**src/rtl/traffic_conflict_monitor.sv**
```systemverilog
// Safety monitor for a 4-way light controller: checks encoding, conflicts, G->Y->R order and yellow length.
// Define TLC_MON_STATS_EN to add the saturating fault_count statistics port.
module traffic_conflict_monitor #(
  parameter int unsigned MIN_YELLOW      = 20,
  parameter int unsigned CONFLICT_FILTER = 2,
  parameter int unsigned FLASH_HALF      = 50
) (
  input  logic       clk,
  input  logic       rst,
  input  logic [2:0] light_N,
  input  logic [2:0] light_E,
  input  logic [2:0] light_S,
  input  logic [2:0] light_W,
  input  logic       fault_ack,
  output logic [2:0] out_N,
  output logic [2:0] out_E,
  output logic [2:0] out_S,
  output logic [2:0] out_W,
  output logic       fault,
  output logic [2:0] fault_code,
  output logic [1:0] fault_dir
`ifdef TLC_MON_STATS_EN
  ,
  output logic [7:0] fault_count
`endif
);

  localparam logic [2:0] LIGHT_G = 3'b001;
  localparam logic [2:0] LIGHT_Y = 3'b010;
  localparam logic [2:0] LIGHT_R = 3'b100;
  localparam int unsigned YW = $clog2(MIN_YELLOW + 1);
  localparam int unsigned PW = $clog2(CONFLICT_FILTER + 1);
  localparam int unsigned FW = $clog2(2 * FLASH_HALF);

  typedef enum logic {RUN = 1'b0, FLASH = 1'b1} state_t;

  state_t          state;
  logic [2:0]      lt    [4];
  logic [2:0]      prev  [4];
  logic [2:0]      out_r [4];
  logic [YW-1:0]   ycnt  [4];
  logic [PW-1:0]   pcnt;
  logic [FW-1:0]   fcnt;
  logic [FW-1:0]   fcnt_nxt;

  logic [3:0] inv_v, act_v, skip_v, order_v, short_v;
  logic       conf, bad_in, filt_hit, hit;
  logic [2:0] hit_code;
  logic [1:0] hit_dir;

  function automatic logic [1:0] lowest(input logic [3:0] v);
    lowest = 2'd0;
    for (int unsigned i = 0; i < 4; i++)
      if (v[3-i]) lowest = 2'(3 - i);
  endfunction

  always_comb begin
    lt[0] = light_N;
    lt[1] = light_E;
    lt[2] = light_S;
    lt[3] = light_W;
  end

  always_comb begin
    inv_v   = '0;
    act_v   = '0;
    skip_v  = '0;
    order_v = '0;
    short_v = '0;
    for (int unsigned i = 0; i < 4; i++) begin
      inv_v[i]   = !(lt[i] == LIGHT_G || lt[i] == LIGHT_Y || lt[i] == LIGHT_R);
      act_v[i]   = (lt[i] == LIGHT_G) || (lt[i] == LIGHT_Y);
      skip_v[i]  = (prev[i] == LIGHT_G) && (lt[i] == LIGHT_R);
      order_v[i] = ((prev[i] == LIGHT_R) && (lt[i] == LIGHT_Y)) ||
                   ((prev[i] == LIGHT_Y) && (lt[i] == LIGHT_G));
      short_v[i] = (prev[i] == LIGHT_Y) && (lt[i] == LIGHT_R) &&
                   (32'(ycnt[i]) < MIN_YELLOW);
    end
    conf   = !$onehot0(act_v);
    bad_in = conf || (|inv_v);
    // pcnt holds the preceding run of bad samples; this sample completes the run
    filt_hit = (32'(pcnt) + 32'd1) >= CONFLICT_FILTER;

    hit      = 1'b1;
    hit_code = '0;
    hit_dir  = '0;
    if (filt_hit && conf) begin
      hit_code = 3'd2;
      hit_dir  = lowest(act_v);
    end else if (filt_hit && (|inv_v)) begin
      hit_code = 3'd1;
      hit_dir  = lowest(inv_v);
    end else if (|skip_v) begin
      hit_code = 3'd3;
      hit_dir  = lowest(skip_v);
    end else if (|order_v) begin
      hit_code = 3'd4;
      hit_dir  = lowest(order_v);
    end else if (|short_v) begin
      hit_code = 3'd5;
      hit_dir  = lowest(short_v);
    end else begin
      hit = 1'b0;
    end

    fcnt_nxt = (fcnt == FW'(2 * FLASH_HALF - 1)) ? '0 : fcnt + FW'(1);
  end

  always_ff @(posedge clk or posedge rst) begin
    if (rst) begin
      state      <= RUN;
      fault      <= 1'b0;
      fault_code <= '0;
      fault_dir  <= '0;
      pcnt       <= '0;
      fcnt       <= '0;
      for (int unsigned i = 0; i < 4; i++) begin
        prev[i]  <= LIGHT_R;
        out_r[i] <= LIGHT_R;
        ycnt[i]  <= '0;
      end
`ifdef TLC_MON_STATS_EN
      fault_count <= '0;
`endif
    end else begin
      for (int unsigned i = 0; i < 4; i++) begin
        prev[i] <= lt[i];
        if (lt[i] != LIGHT_Y)
          ycnt[i] <= '0;
        else if (32'(ycnt[i]) < MIN_YELLOW)
          ycnt[i] <= ycnt[i] + YW'(1);
      end
      if (!bad_in)
        pcnt <= '0;
      else if (32'(pcnt) < CONFLICT_FILTER)
        pcnt <= pcnt + PW'(1);

      case (state)
        RUN: begin
          if (hit) begin
            // the latch edge itself is the first red-on flash cycle
            state      <= FLASH;
            fault      <= 1'b1;
            fault_code <= hit_code;
            fault_dir  <= hit_dir;
            fcnt       <= '0;
            for (int unsigned i = 0; i < 4; i++) out_r[i] <= LIGHT_R;
`ifdef TLC_MON_STATS_EN
            if (fault_count != 8'hFF) fault_count <= fault_count + 8'd1;
`endif
          end else begin
            for (int unsigned i = 0; i < 4; i++) out_r[i] <= lt[i];
          end
        end
        FLASH: begin
          if (fault_ack && !bad_in && !hit) begin
            state      <= RUN;
            fault      <= 1'b0;
            fault_code <= '0;
            fault_dir  <= '0;
            pcnt       <= '0;
            for (int unsigned i = 0; i < 4; i++) begin
              out_r[i] <= lt[i];
              ycnt[i]  <= '0;
            end
          end else begin
            fcnt <= fcnt_nxt;
            for (int unsigned i = 0; i < 4; i++)
              out_r[i] <= (32'(fcnt_nxt) < FLASH_HALF) ? LIGHT_R : 3'b000;
          end
        end
        default: state <= RUN;
      endcase
    end
  end

  assign out_N = out_r[0];
  assign out_E = out_r[1];
  assign out_S = out_r[2];
  assign out_W = out_r[3];

endmodule
```
**config.mk**
```make
export PLATFORM = ihp-sg13g2
export DESIGN_NAME = traffic_conflict_monitor
export DESIGN_NICKNAME = d
export VERILOG_FILES = /design/src/rtl/traffic_conflict_monitor.sv
export SDC_FILE = /design/constraint.sdc
export NUM_CORES = 1
export LEC_CHECK = 0
export ABC_AREA = 1
export BUFFER_PORTS_ARGS = -buffer_cell sg13g2_buf_2
export CORE_MARGIN = 25
export CORE_UTILIZATION = 35
export DETAILED_ROUTE_END_ITERATION = 6
export GPL_ROUTABILITY_DRIVEN = 0
export PLACE_DENSITY = 0.64
export SYNTH_ARGS = -nofsm -noshare
export SYNTH_HDL_FRONTEND = slang
export SYNTH_SLANG_ARGS = --single-unit
```
**constraint.sdc**
```tcl
create_clock -name clk -period 4.51 [get_ports clk]
set_clock_uncertainty 0.1 [all_clocks]
set_input_delay 0.902 -clock clk [delete_from_list [all_inputs] [get_ports clk]]
set_output_delay 0.902 -clock clk [all_outputs]
set_load 0.1 [all_outputs]
```
Yosys cells after proc, flatten, opt, wreduce, memory -nomap -nowiden
Index checks and enable logic that the tools add are counted.
{"block": "word_totals", "output_inout_bits": 18, "elab_cells": 188, "ff_bits": 60}
{"block": "classes", "muxes": 69, "n_eq_ne": 32, "n_lt_le_gt_ge": 8, "reduce_logical": 50, "add_sub_neg": 10, "bitwise": 1}
{"operator": "$mux W2", "count": 31}
{"operator": "$mux W20", "count": 2}
{"operator": "$mux W5", "count": 8}
{"operator": "$eq A3 B1 Y1 const B", "count": 8}
{"operator": "$eq A3 B2 Y1 const B", "count": 8}
{"operator": "$eq A3 B3 Y1 const B", "count": 8}
{"operator": "$logic_and A1 B1 Y1", "count": 24}
{"operator": "$mux W12", "count": 2}
{"operator": "$mux W3", "count": 8}
{"operator": "$pmux W12 S2", "count": 1}
{"operator": "$mux W7", "count": 3}
{"operator": "$add A5 B1 Y5 const B", "count": 4}
{"operator": "$lt A5 B5 Y1 const B", "count": 4}
{"operator": "$reduce_or A4 Y1", "count": 4}
{"operator": "$pmux W7 S2", "count": 1}
{"operator": "$logic_or A1 B1 Y1", "count": 13}
{"operator": "$ne A3 B2 Y1 const B", "count": 4}
{"operator": "$mux W1", "count": 9}
{"operator": "$add A7 B1 Y7 const B", "count": 1}
{"operator": "$eq A7 B7 Y1 const B", "count": 1}
{"operator": "$logic_not A1 Y1", "count": 7}
{"operator": "$lt A7 B6 Y1 const B", "count": 1}
{"operator": "$pmux W3 S2", "count": 1}
{"operator": "$add A1 B1 Y2", "count": 2}
{"operator": "other kinds (12)", "count": 15}

Longest topological paths before layout
Gate-level depths: netlist (run 1).
{"block": "depth", "word_depth": 14, "depth_mapped": 16}

Worst setup path after synthesis (run 1)
Ideal clock, no wire load.
{"block": "synth_path", "path_type": "in2reg", "from": "in light_E[0]", "to": "reg fault_dir[0]", "path_stages": 13, "arrival_ps": 1854, "setup_ps": 121, "required_time_ps": 4289, "setup_slack_ps": 2435, "path_cell_list": "inv_4 -> nand2_2 -> nor2_2 -> nor2_2 -> nand2_2 -> nand2_2 -> nor2_2 -> nor2_2 -> inv_4 -> nand2_2 -> o21ai_1 -> nand3_1 -> nand2_1"}
{"block": "synth_between", "elab_chain_cells": 13, "word_cells_on_any_way": 52, "cone_classes": "add/sub (2); order compare (1); eq/ne (5); mux (22); reduce/logical (22)"}
{"element": "start: declaration", "line": "11", "rtl": "input logic [2:0] light_E,"}
{"element": "parallel branches: the longest is 13 deep, another holds $add A2 B2 Y3"}
{"element": "end signal: assignment", "line": "145", "rtl": "fault_dir <= hit_dir;"}
{"element": "end: declaration", "line": "21", "rtl": "output logic [1:0] fault_dir"}
Parallel ways; which one is timed is not known. The select of a mux whose other input is x is not followed.
A chain may end at the register's enable or synchronous reset.

Worst setup path after layout (run 1)
{"block": "layout_path", "from": "in light_E[0]", "to": "reg fault_code[1]"}
{"block": "layout_between", "elab_chain_cells": 13, "word_cells_on_any_way": 41, "cone_classes": "add/sub (2); order compare (1); eq/ne (5); mux (11); reduce/logical (22)"}
{"element": "parallel branches: the longest is 13 deep, another holds $add A2 B2 Y3"}
{"element": "end signal: assignment", "line": "144", "rtl": "fault_code <= hit_code;"}
{"element": "end: declaration", "line": "20", "rtl": "output logic [2:0] fault_code,"}
Parallel ways; which one is timed is not known. The select of a mux whose other input is x is not followed.

==> results.toml, run 1 <==
[status]
status = "finished with violations"
violations = "fanout limit"

[layout]
nFillCells = 942
areaGrowthSynthToFinish_pct = 14.0
register_area_um2 = 2940
layout.nets = 440
layoutNonFillerInstCount = 427
antenna_cells = 0
multi_input_area_um2 = 2220
drive_gt1_share_pct = 21.5

[synthesis]
yosysTopAreaCellShare_pct = 53.2
synth_nets = 378
synth_area_leaders = "dfrbpq_1 53%, nand2_1 6.7%, nor2_1 6.7%"
synth.avg_cell_area_um2 = 15.2
synth_top_area_cell = "dfrbpq_1"
ys_top_cells_by_count = "60 x dfrbpq_1, 51 x nand2_1, 51 x nor2_1, 45 x inv_1, 21 x nor3_1"
synth_ff_type = "dfrbpq_1"
synthDistinctLibCells = 28
yosysSeqAreaShare_pct = 53.2
synth_most_common_cell = "dfrbpq_1"
synth-seq-cells = 60
yosys_warnings = 1
syn_area_um2 = 5520
synthCells = 363

[critical_path]
worstSetupPathType = "in -> reg"
worstPathMaxFanout = 7
crit_path_end_kind = "flip-flop"
crit_slowest_cell = "nand3_1"
reg2reg_slack_ps = 2720
critPathArrivalTime_ps = 2390
required_ps = 4620
max_stage_delay_ps = 290
crit_buf_inv = 3
crit_chain = "buf_2 -> inv_4 -> nand2_2 -> nor2_2 -> nor2_2 -> nand2_2 -> o21ai_1 -> nand2b_2 -> nand2_2 -> nor2_2 -> nand3_1 -> buf_1 -> nand3_1 -> nand2_1"
worstSetupStartpointType = "primary input"
cpLargestDelayFamily = "simple AND/OR/NAND/NOR gates"

[sta]
setup_tns_ps = 0
drv_fanout = 1
grt_setup_unrepaired = "no"
finalSetupViolCount = 0
fin_hold_ws_ps = 189
drv_slew = 0
clock.fmax_mhz = 438
relSlewSlack_pct = 86.8
post-route-period-util_pct = 50.7
final_hold_viol_count = 0
worst_pin_slew_ps = 330
min_period_ps = 2290

[clocking]
h-tree-depth = 4
clock_latency_ps = 330
cts_root_buf = "buf_4"
ctsResizeCount = 0
cts_tree = "done"
clock-sinks = 60
cts.clk_slew.worst_paths_ps = 30
clock_path_buffers = 2
postCtsSetupBuffers = 0
ctsHoldBuffers = 0
cts_buffers = 17

[die]
dieArea_um2 = 30800
die_w_um = 176
die_h_um = 176
taps = 0
rows = 32
ios = 33
start_util_pct = 36.6
coreArea_um2 = 15100

[pwr]
leakagePower_uw = 0.581
power.density_nw_per_um2 = 231
ir_worst_vdd_uv = 3680

[detailed_routing]
metal2_length_mm = 4.88
drc_errors = 0
drt_wl_total_mm = 9.39
drt_iter0_drc = 95
first_pass_iters = 4
route.metal4.wl_um = 129
dr_total_vias = 2430
metal3WireLength_mm = 4.38
viasPerCell = 5.69
wl_per_cell_um = 22.0
ant_nets = 0

[grt]
antenna_found_initial = 0
grt_usage_pct = 4.37
grt_pass1_vias = 2532
overflow = 0
grt_pass1_wl_mm = 15.2
grt_max_degree = 17

[place]
dp.final_hpwl_mm = 7.35
port_buffers = 32
dpl.cell_count = 406

[min_path]
hp-class = "reg -> reg"

[job]
drv_cap = 0
state kept, by name (all words and copies together) (netlist names):
signal and flops:
fault 1, fault_code 3, fault_dir 2, fcnt 7, out_E 3, out_N 3, out_S 3, out_W 3
pcnt 2, prev 12, state 1, ycnt 20
worst paths after layout:
path | start | cells past startpoint | endpoint
max in group asynchronous | rst | 5 | prev[4]
setup reg to reg | ycnt[8] | 11 | fault_code[1]
setup / recovery | light_E[0] | 14 | fault_code[1]
hold reg to reg | ycnt[19] | 2 | ycnt[19]
hold / removal | ycnt[19] | 2 | ycnt[19]
min in group asynchronous | rst | 2 | out_E[0]
placed cells by master (no fill, tap or decap), drive strengths merged, types with 2 or more instances in the layout:
| cell | netlist | layout |
|---|---|---|
| a21oi | 15 | 15 |
| a22oi | 5 | 5 |
| and2 | 2 | 2 |
| buf | 2 | 62 |
| dfrbpq | 60 | 60 |
| inv | 56 | 60 |
| mux2 | 2 | 2 |
| nand2 | 68 | 68 |
| nand2b | 9 | 9 |
| nand3 | 18 | 18 |
| nand3b | 2 | 2 |
| nand4 | 7 | 7 |
| nor2 | 58 | 58 |
| nor2b | 8 | 8 |
| nor3 | 24 | 24 |
| o21ai | 19 | 19 |
| xnor2 | 2 | 2 |
| xor2 | 4 | 4 |
metal layers:
metal   share of wire [%]  vias up  track usage [%]
Metal1                  -     1332                -
Metal2                 52     1069             10.4
Metal3                 47       29             7.44
Metal4                1.4        0                0
Metal5                  0        -                0
kinds of logic (layout without fill, tap and decap cells):
logic type      after synthesis  in the layout  share of synthesized area, %
buf+inv                      58            122                          6.70
flops                        60             60                          53.2
xor+xnor                      6              6                          1.58
mux                           2              2                         0.657
compound gates               39             39                          6.76
simple gates                198            198                          31.1
tightest hold or removal path, stage by stage, from the launching register on:
cell,delay [ps]
dfrbpq_1,180
inv_1,30
a21oi_1,50
through the flow:
stage / instance area (µm²) / power, µW / worst slack [ps] / utilization, %
2_1_floorplan: 5520 / 989 / 2250 / -
3_3_place_gp: 5890 / 1040 / 1870 / 39.0
3_5_place_dp: 5890 / 1040 / 1890 / 39.0
4_1_cts: 6300 / 1460 / 2240 / 41.7
5_1_grt: 6300 / 1520 / 2080 / 41.7
6_report: 6300 / 1460 / 2220 / 41.7
final cells by class:
class | instances | share of cell area, %
clock buffer | 17 | 6.22
clock inverter | 4 | 0.346
inverter | 56 | 5.50
multi-input combinational | 245 | 35.2
sequential | 60 | 46.7
timing repair buffer | 45 | 6.11
power by group:
part / switching (µW) / internal (µW) / total [µW]
registers: 23.5 / 791 / 815
clock network: 146 / 269 / 416
logic: 155 / 68.8 / 224
total: 325 / 1130 / 1460
(Power assumes the default switching activity.)
==> run 2: changes to the inputs <==
Settings changed: PLACE_DENSITY 0.64 to 0.66.
Clock period 4.51 ns to 1.9 ns, I/O delays scaled along.
==> run 2 against run 1 <==
Against the previous run:
- the flow still finishes with violations (fanout limit)
- count of clock-buffer cells in the layout is the same
- sequential power increased by 140%
- routed wire length down 0.31%
- critical path depth is 3 lower
- final cell count grew 1.2%
- die area unchanged
- worst setup slack worse by 1900 ps
- power up 140%
- global-route usage shrank 0.092 points
- largest power group unchanged
==> results.toml, run 2 (same netlist as run 1, synthesis figures left out) <==
[grt]
grt_pass1_vias = 2541
grt_usage_pct = 4.28
grt_max_degree = 17
overflow = 0
grt_pass1_wl_mm = 14.8
antenna_found_initial = 0

[critical_path]
worstPathMaxFanout = 4
crit_path_end_kind = "flip-flop"
critPathArrivalTime_ps = 1680
worstSetupPathType = "reg -> reg"
r2r-end = "out_W[2]"
worstSetupStartpointType = "flip-flop"
required_ps = 2000
reg2reg_slack_ps = 320
rr_worst_depth = 11
crit-reg2reg-launch = "fcnt[0]"

[min_path]
hp-class = "in -> reg"
holdPathStages = 1
hold_start = "light_W[1]"
hold_end = "prev[1]"

[layout]
multi_input_area_um2 = 2220
register_area_um2 = 2940
layout.nets = 445
post-route-util_pct = 42.1
final_cell_mix = "60 x dfrbpq_1, 51 x nor2_1, 51 x nand2_1, 49 x inv_1, 34 x buf_2"
nFillCells = 936
largest-register = "ycnt"
antenna_cells = 0
top_regs = "ycnt x20, prev x12, fcnt x7"
layout_commonest_cell = "dfrbpq_1"
areaGrowthSynthToFinish_pct = 15.0
layoutNonFillerInstCount = 432
largest_reg_flops = 20
drive_gt1_share_pct = 22.0

[detailed_routing]
dr_total_vias = 2443
first_pass_iters = 4
wl_per_cell_um = 21.7
drt_iter0_drc = 100
drc_errors = 0
top_layer = "Metal4"
viasPerCell = 5.66
metal3WireLength_mm = 4.43
drt_wl_total_mm = 9.36
route.metal4.wl_um = 166
ant_nets = 0
metal2_length_mm = 4.77

[die]
ios = 33
rows = 32
dieArea_um2 = 30800
coreArea_um2 = 15100
die_w_um = 176
die_h_um = 176
taps = 0
start_util_pct = 36.6

[sta]
setup_tns_ps = 0
min_period_ps = 1580
fin_hold_ws_ps = 58.3
final_hold_viol_count = 0
drv_slew = 0
drv_fanout = 1
finalSetupViolCount = 0
relSlewSlack_pct = 90.2
worst_pin_slew_ps = 245
grt_setup_unrepaired = "no"
post-route-period-util_pct = 83.0
clock.fmax_mhz = 634

[place]
dpl.cell_count = 411
dp.final_hpwl_mm = 7.45
port_buffers = 32

[clocking]
cts_buffers = 17
clock-sinks = 60
clock_path_buffers = 2
cts.clk_slew.worst_paths_ps = 30
ctsHoldBuffers = 0
cts_tree = "done"
h-tree-depth = 4
ctsResizeCount = 0
clock_latency_ps = 330
postCtsSetupBuffers = 0
cts_root_buf = "buf_4"

[job]
drv_cap = 0

[status]
status = "finished with violations"
violations = "fanout limit"

[pwr]
ir_worst_vdd_uv = 12900
total_power_uw = 3460
power.density_nw_per_um2 = 544
leakagePower_uw = 0.578
[run 2: cell count changes in the layout (fill, tap and decap cells not counted), sizes merged]
cell  previous run  this run
buf             62        67
[run 2: layer usage]
layer | up-vias | GRT usage [%]
Metal1 | 1344 | -
Metal3 | 36 | 7.46
Metal2 | 1063 | 9.90
Metal5 | - | 0
Metal4 | 0 | 0
[run 2: worst max-delay path, stage by stage, from the launching register on]
cell and delay (ps):
dfrbpq_1 210, nand2_1 80, nor2_1 100, inv_1 60, nor2b_1 80, nand2_1 100, nor2_1 100, nor2_1 50
nor4_1 180, nand2b_1 130, nand2_1 130, a21oi_1 100
[run 2: how the worst max path moves through the flow]
stage                from  endpoint  slack (ps)
2_1_floorplan         rst     fault         160
3_3_place_gp   light_S[0]   fcnt[5]          50
3_5_place_dp   light_S[0]   fcnt[5]          40
4_1_cts           fcnt[0]  out_W[2]         330
5_1_grt           fcnt[0]  out_W[2]         170
6_report          fcnt[0]  out_W[2]         320
[run 2: area by class of cell]
| type | count | share of cell area [%] |
|---|---|---|
| clock buffer | 17 | 6.17 |
| clock inverter | 4 | 0.343 |
| inverter | 56 | 5.45 |
| multi-input combinational | 245 | 34.9 |
| sequential | 60 | 46.2 |
| timing repair buffer | 50 | 6.94 |
[run 2: per-stage QoR]
step                setup slack (ps)  cell area (µm²)
floorplan                        160             5520
finish                           323             6360
detailed placement              39.9             5940
global route                     166             6360
CTS                              334             6360
global placement                53.0             5940
[run 2: where the power goes]
group	internal [µW]	switching, µW	total, µW
sequential	1880	51.1	1930
combinational	166	370	536
clock	639	352	992
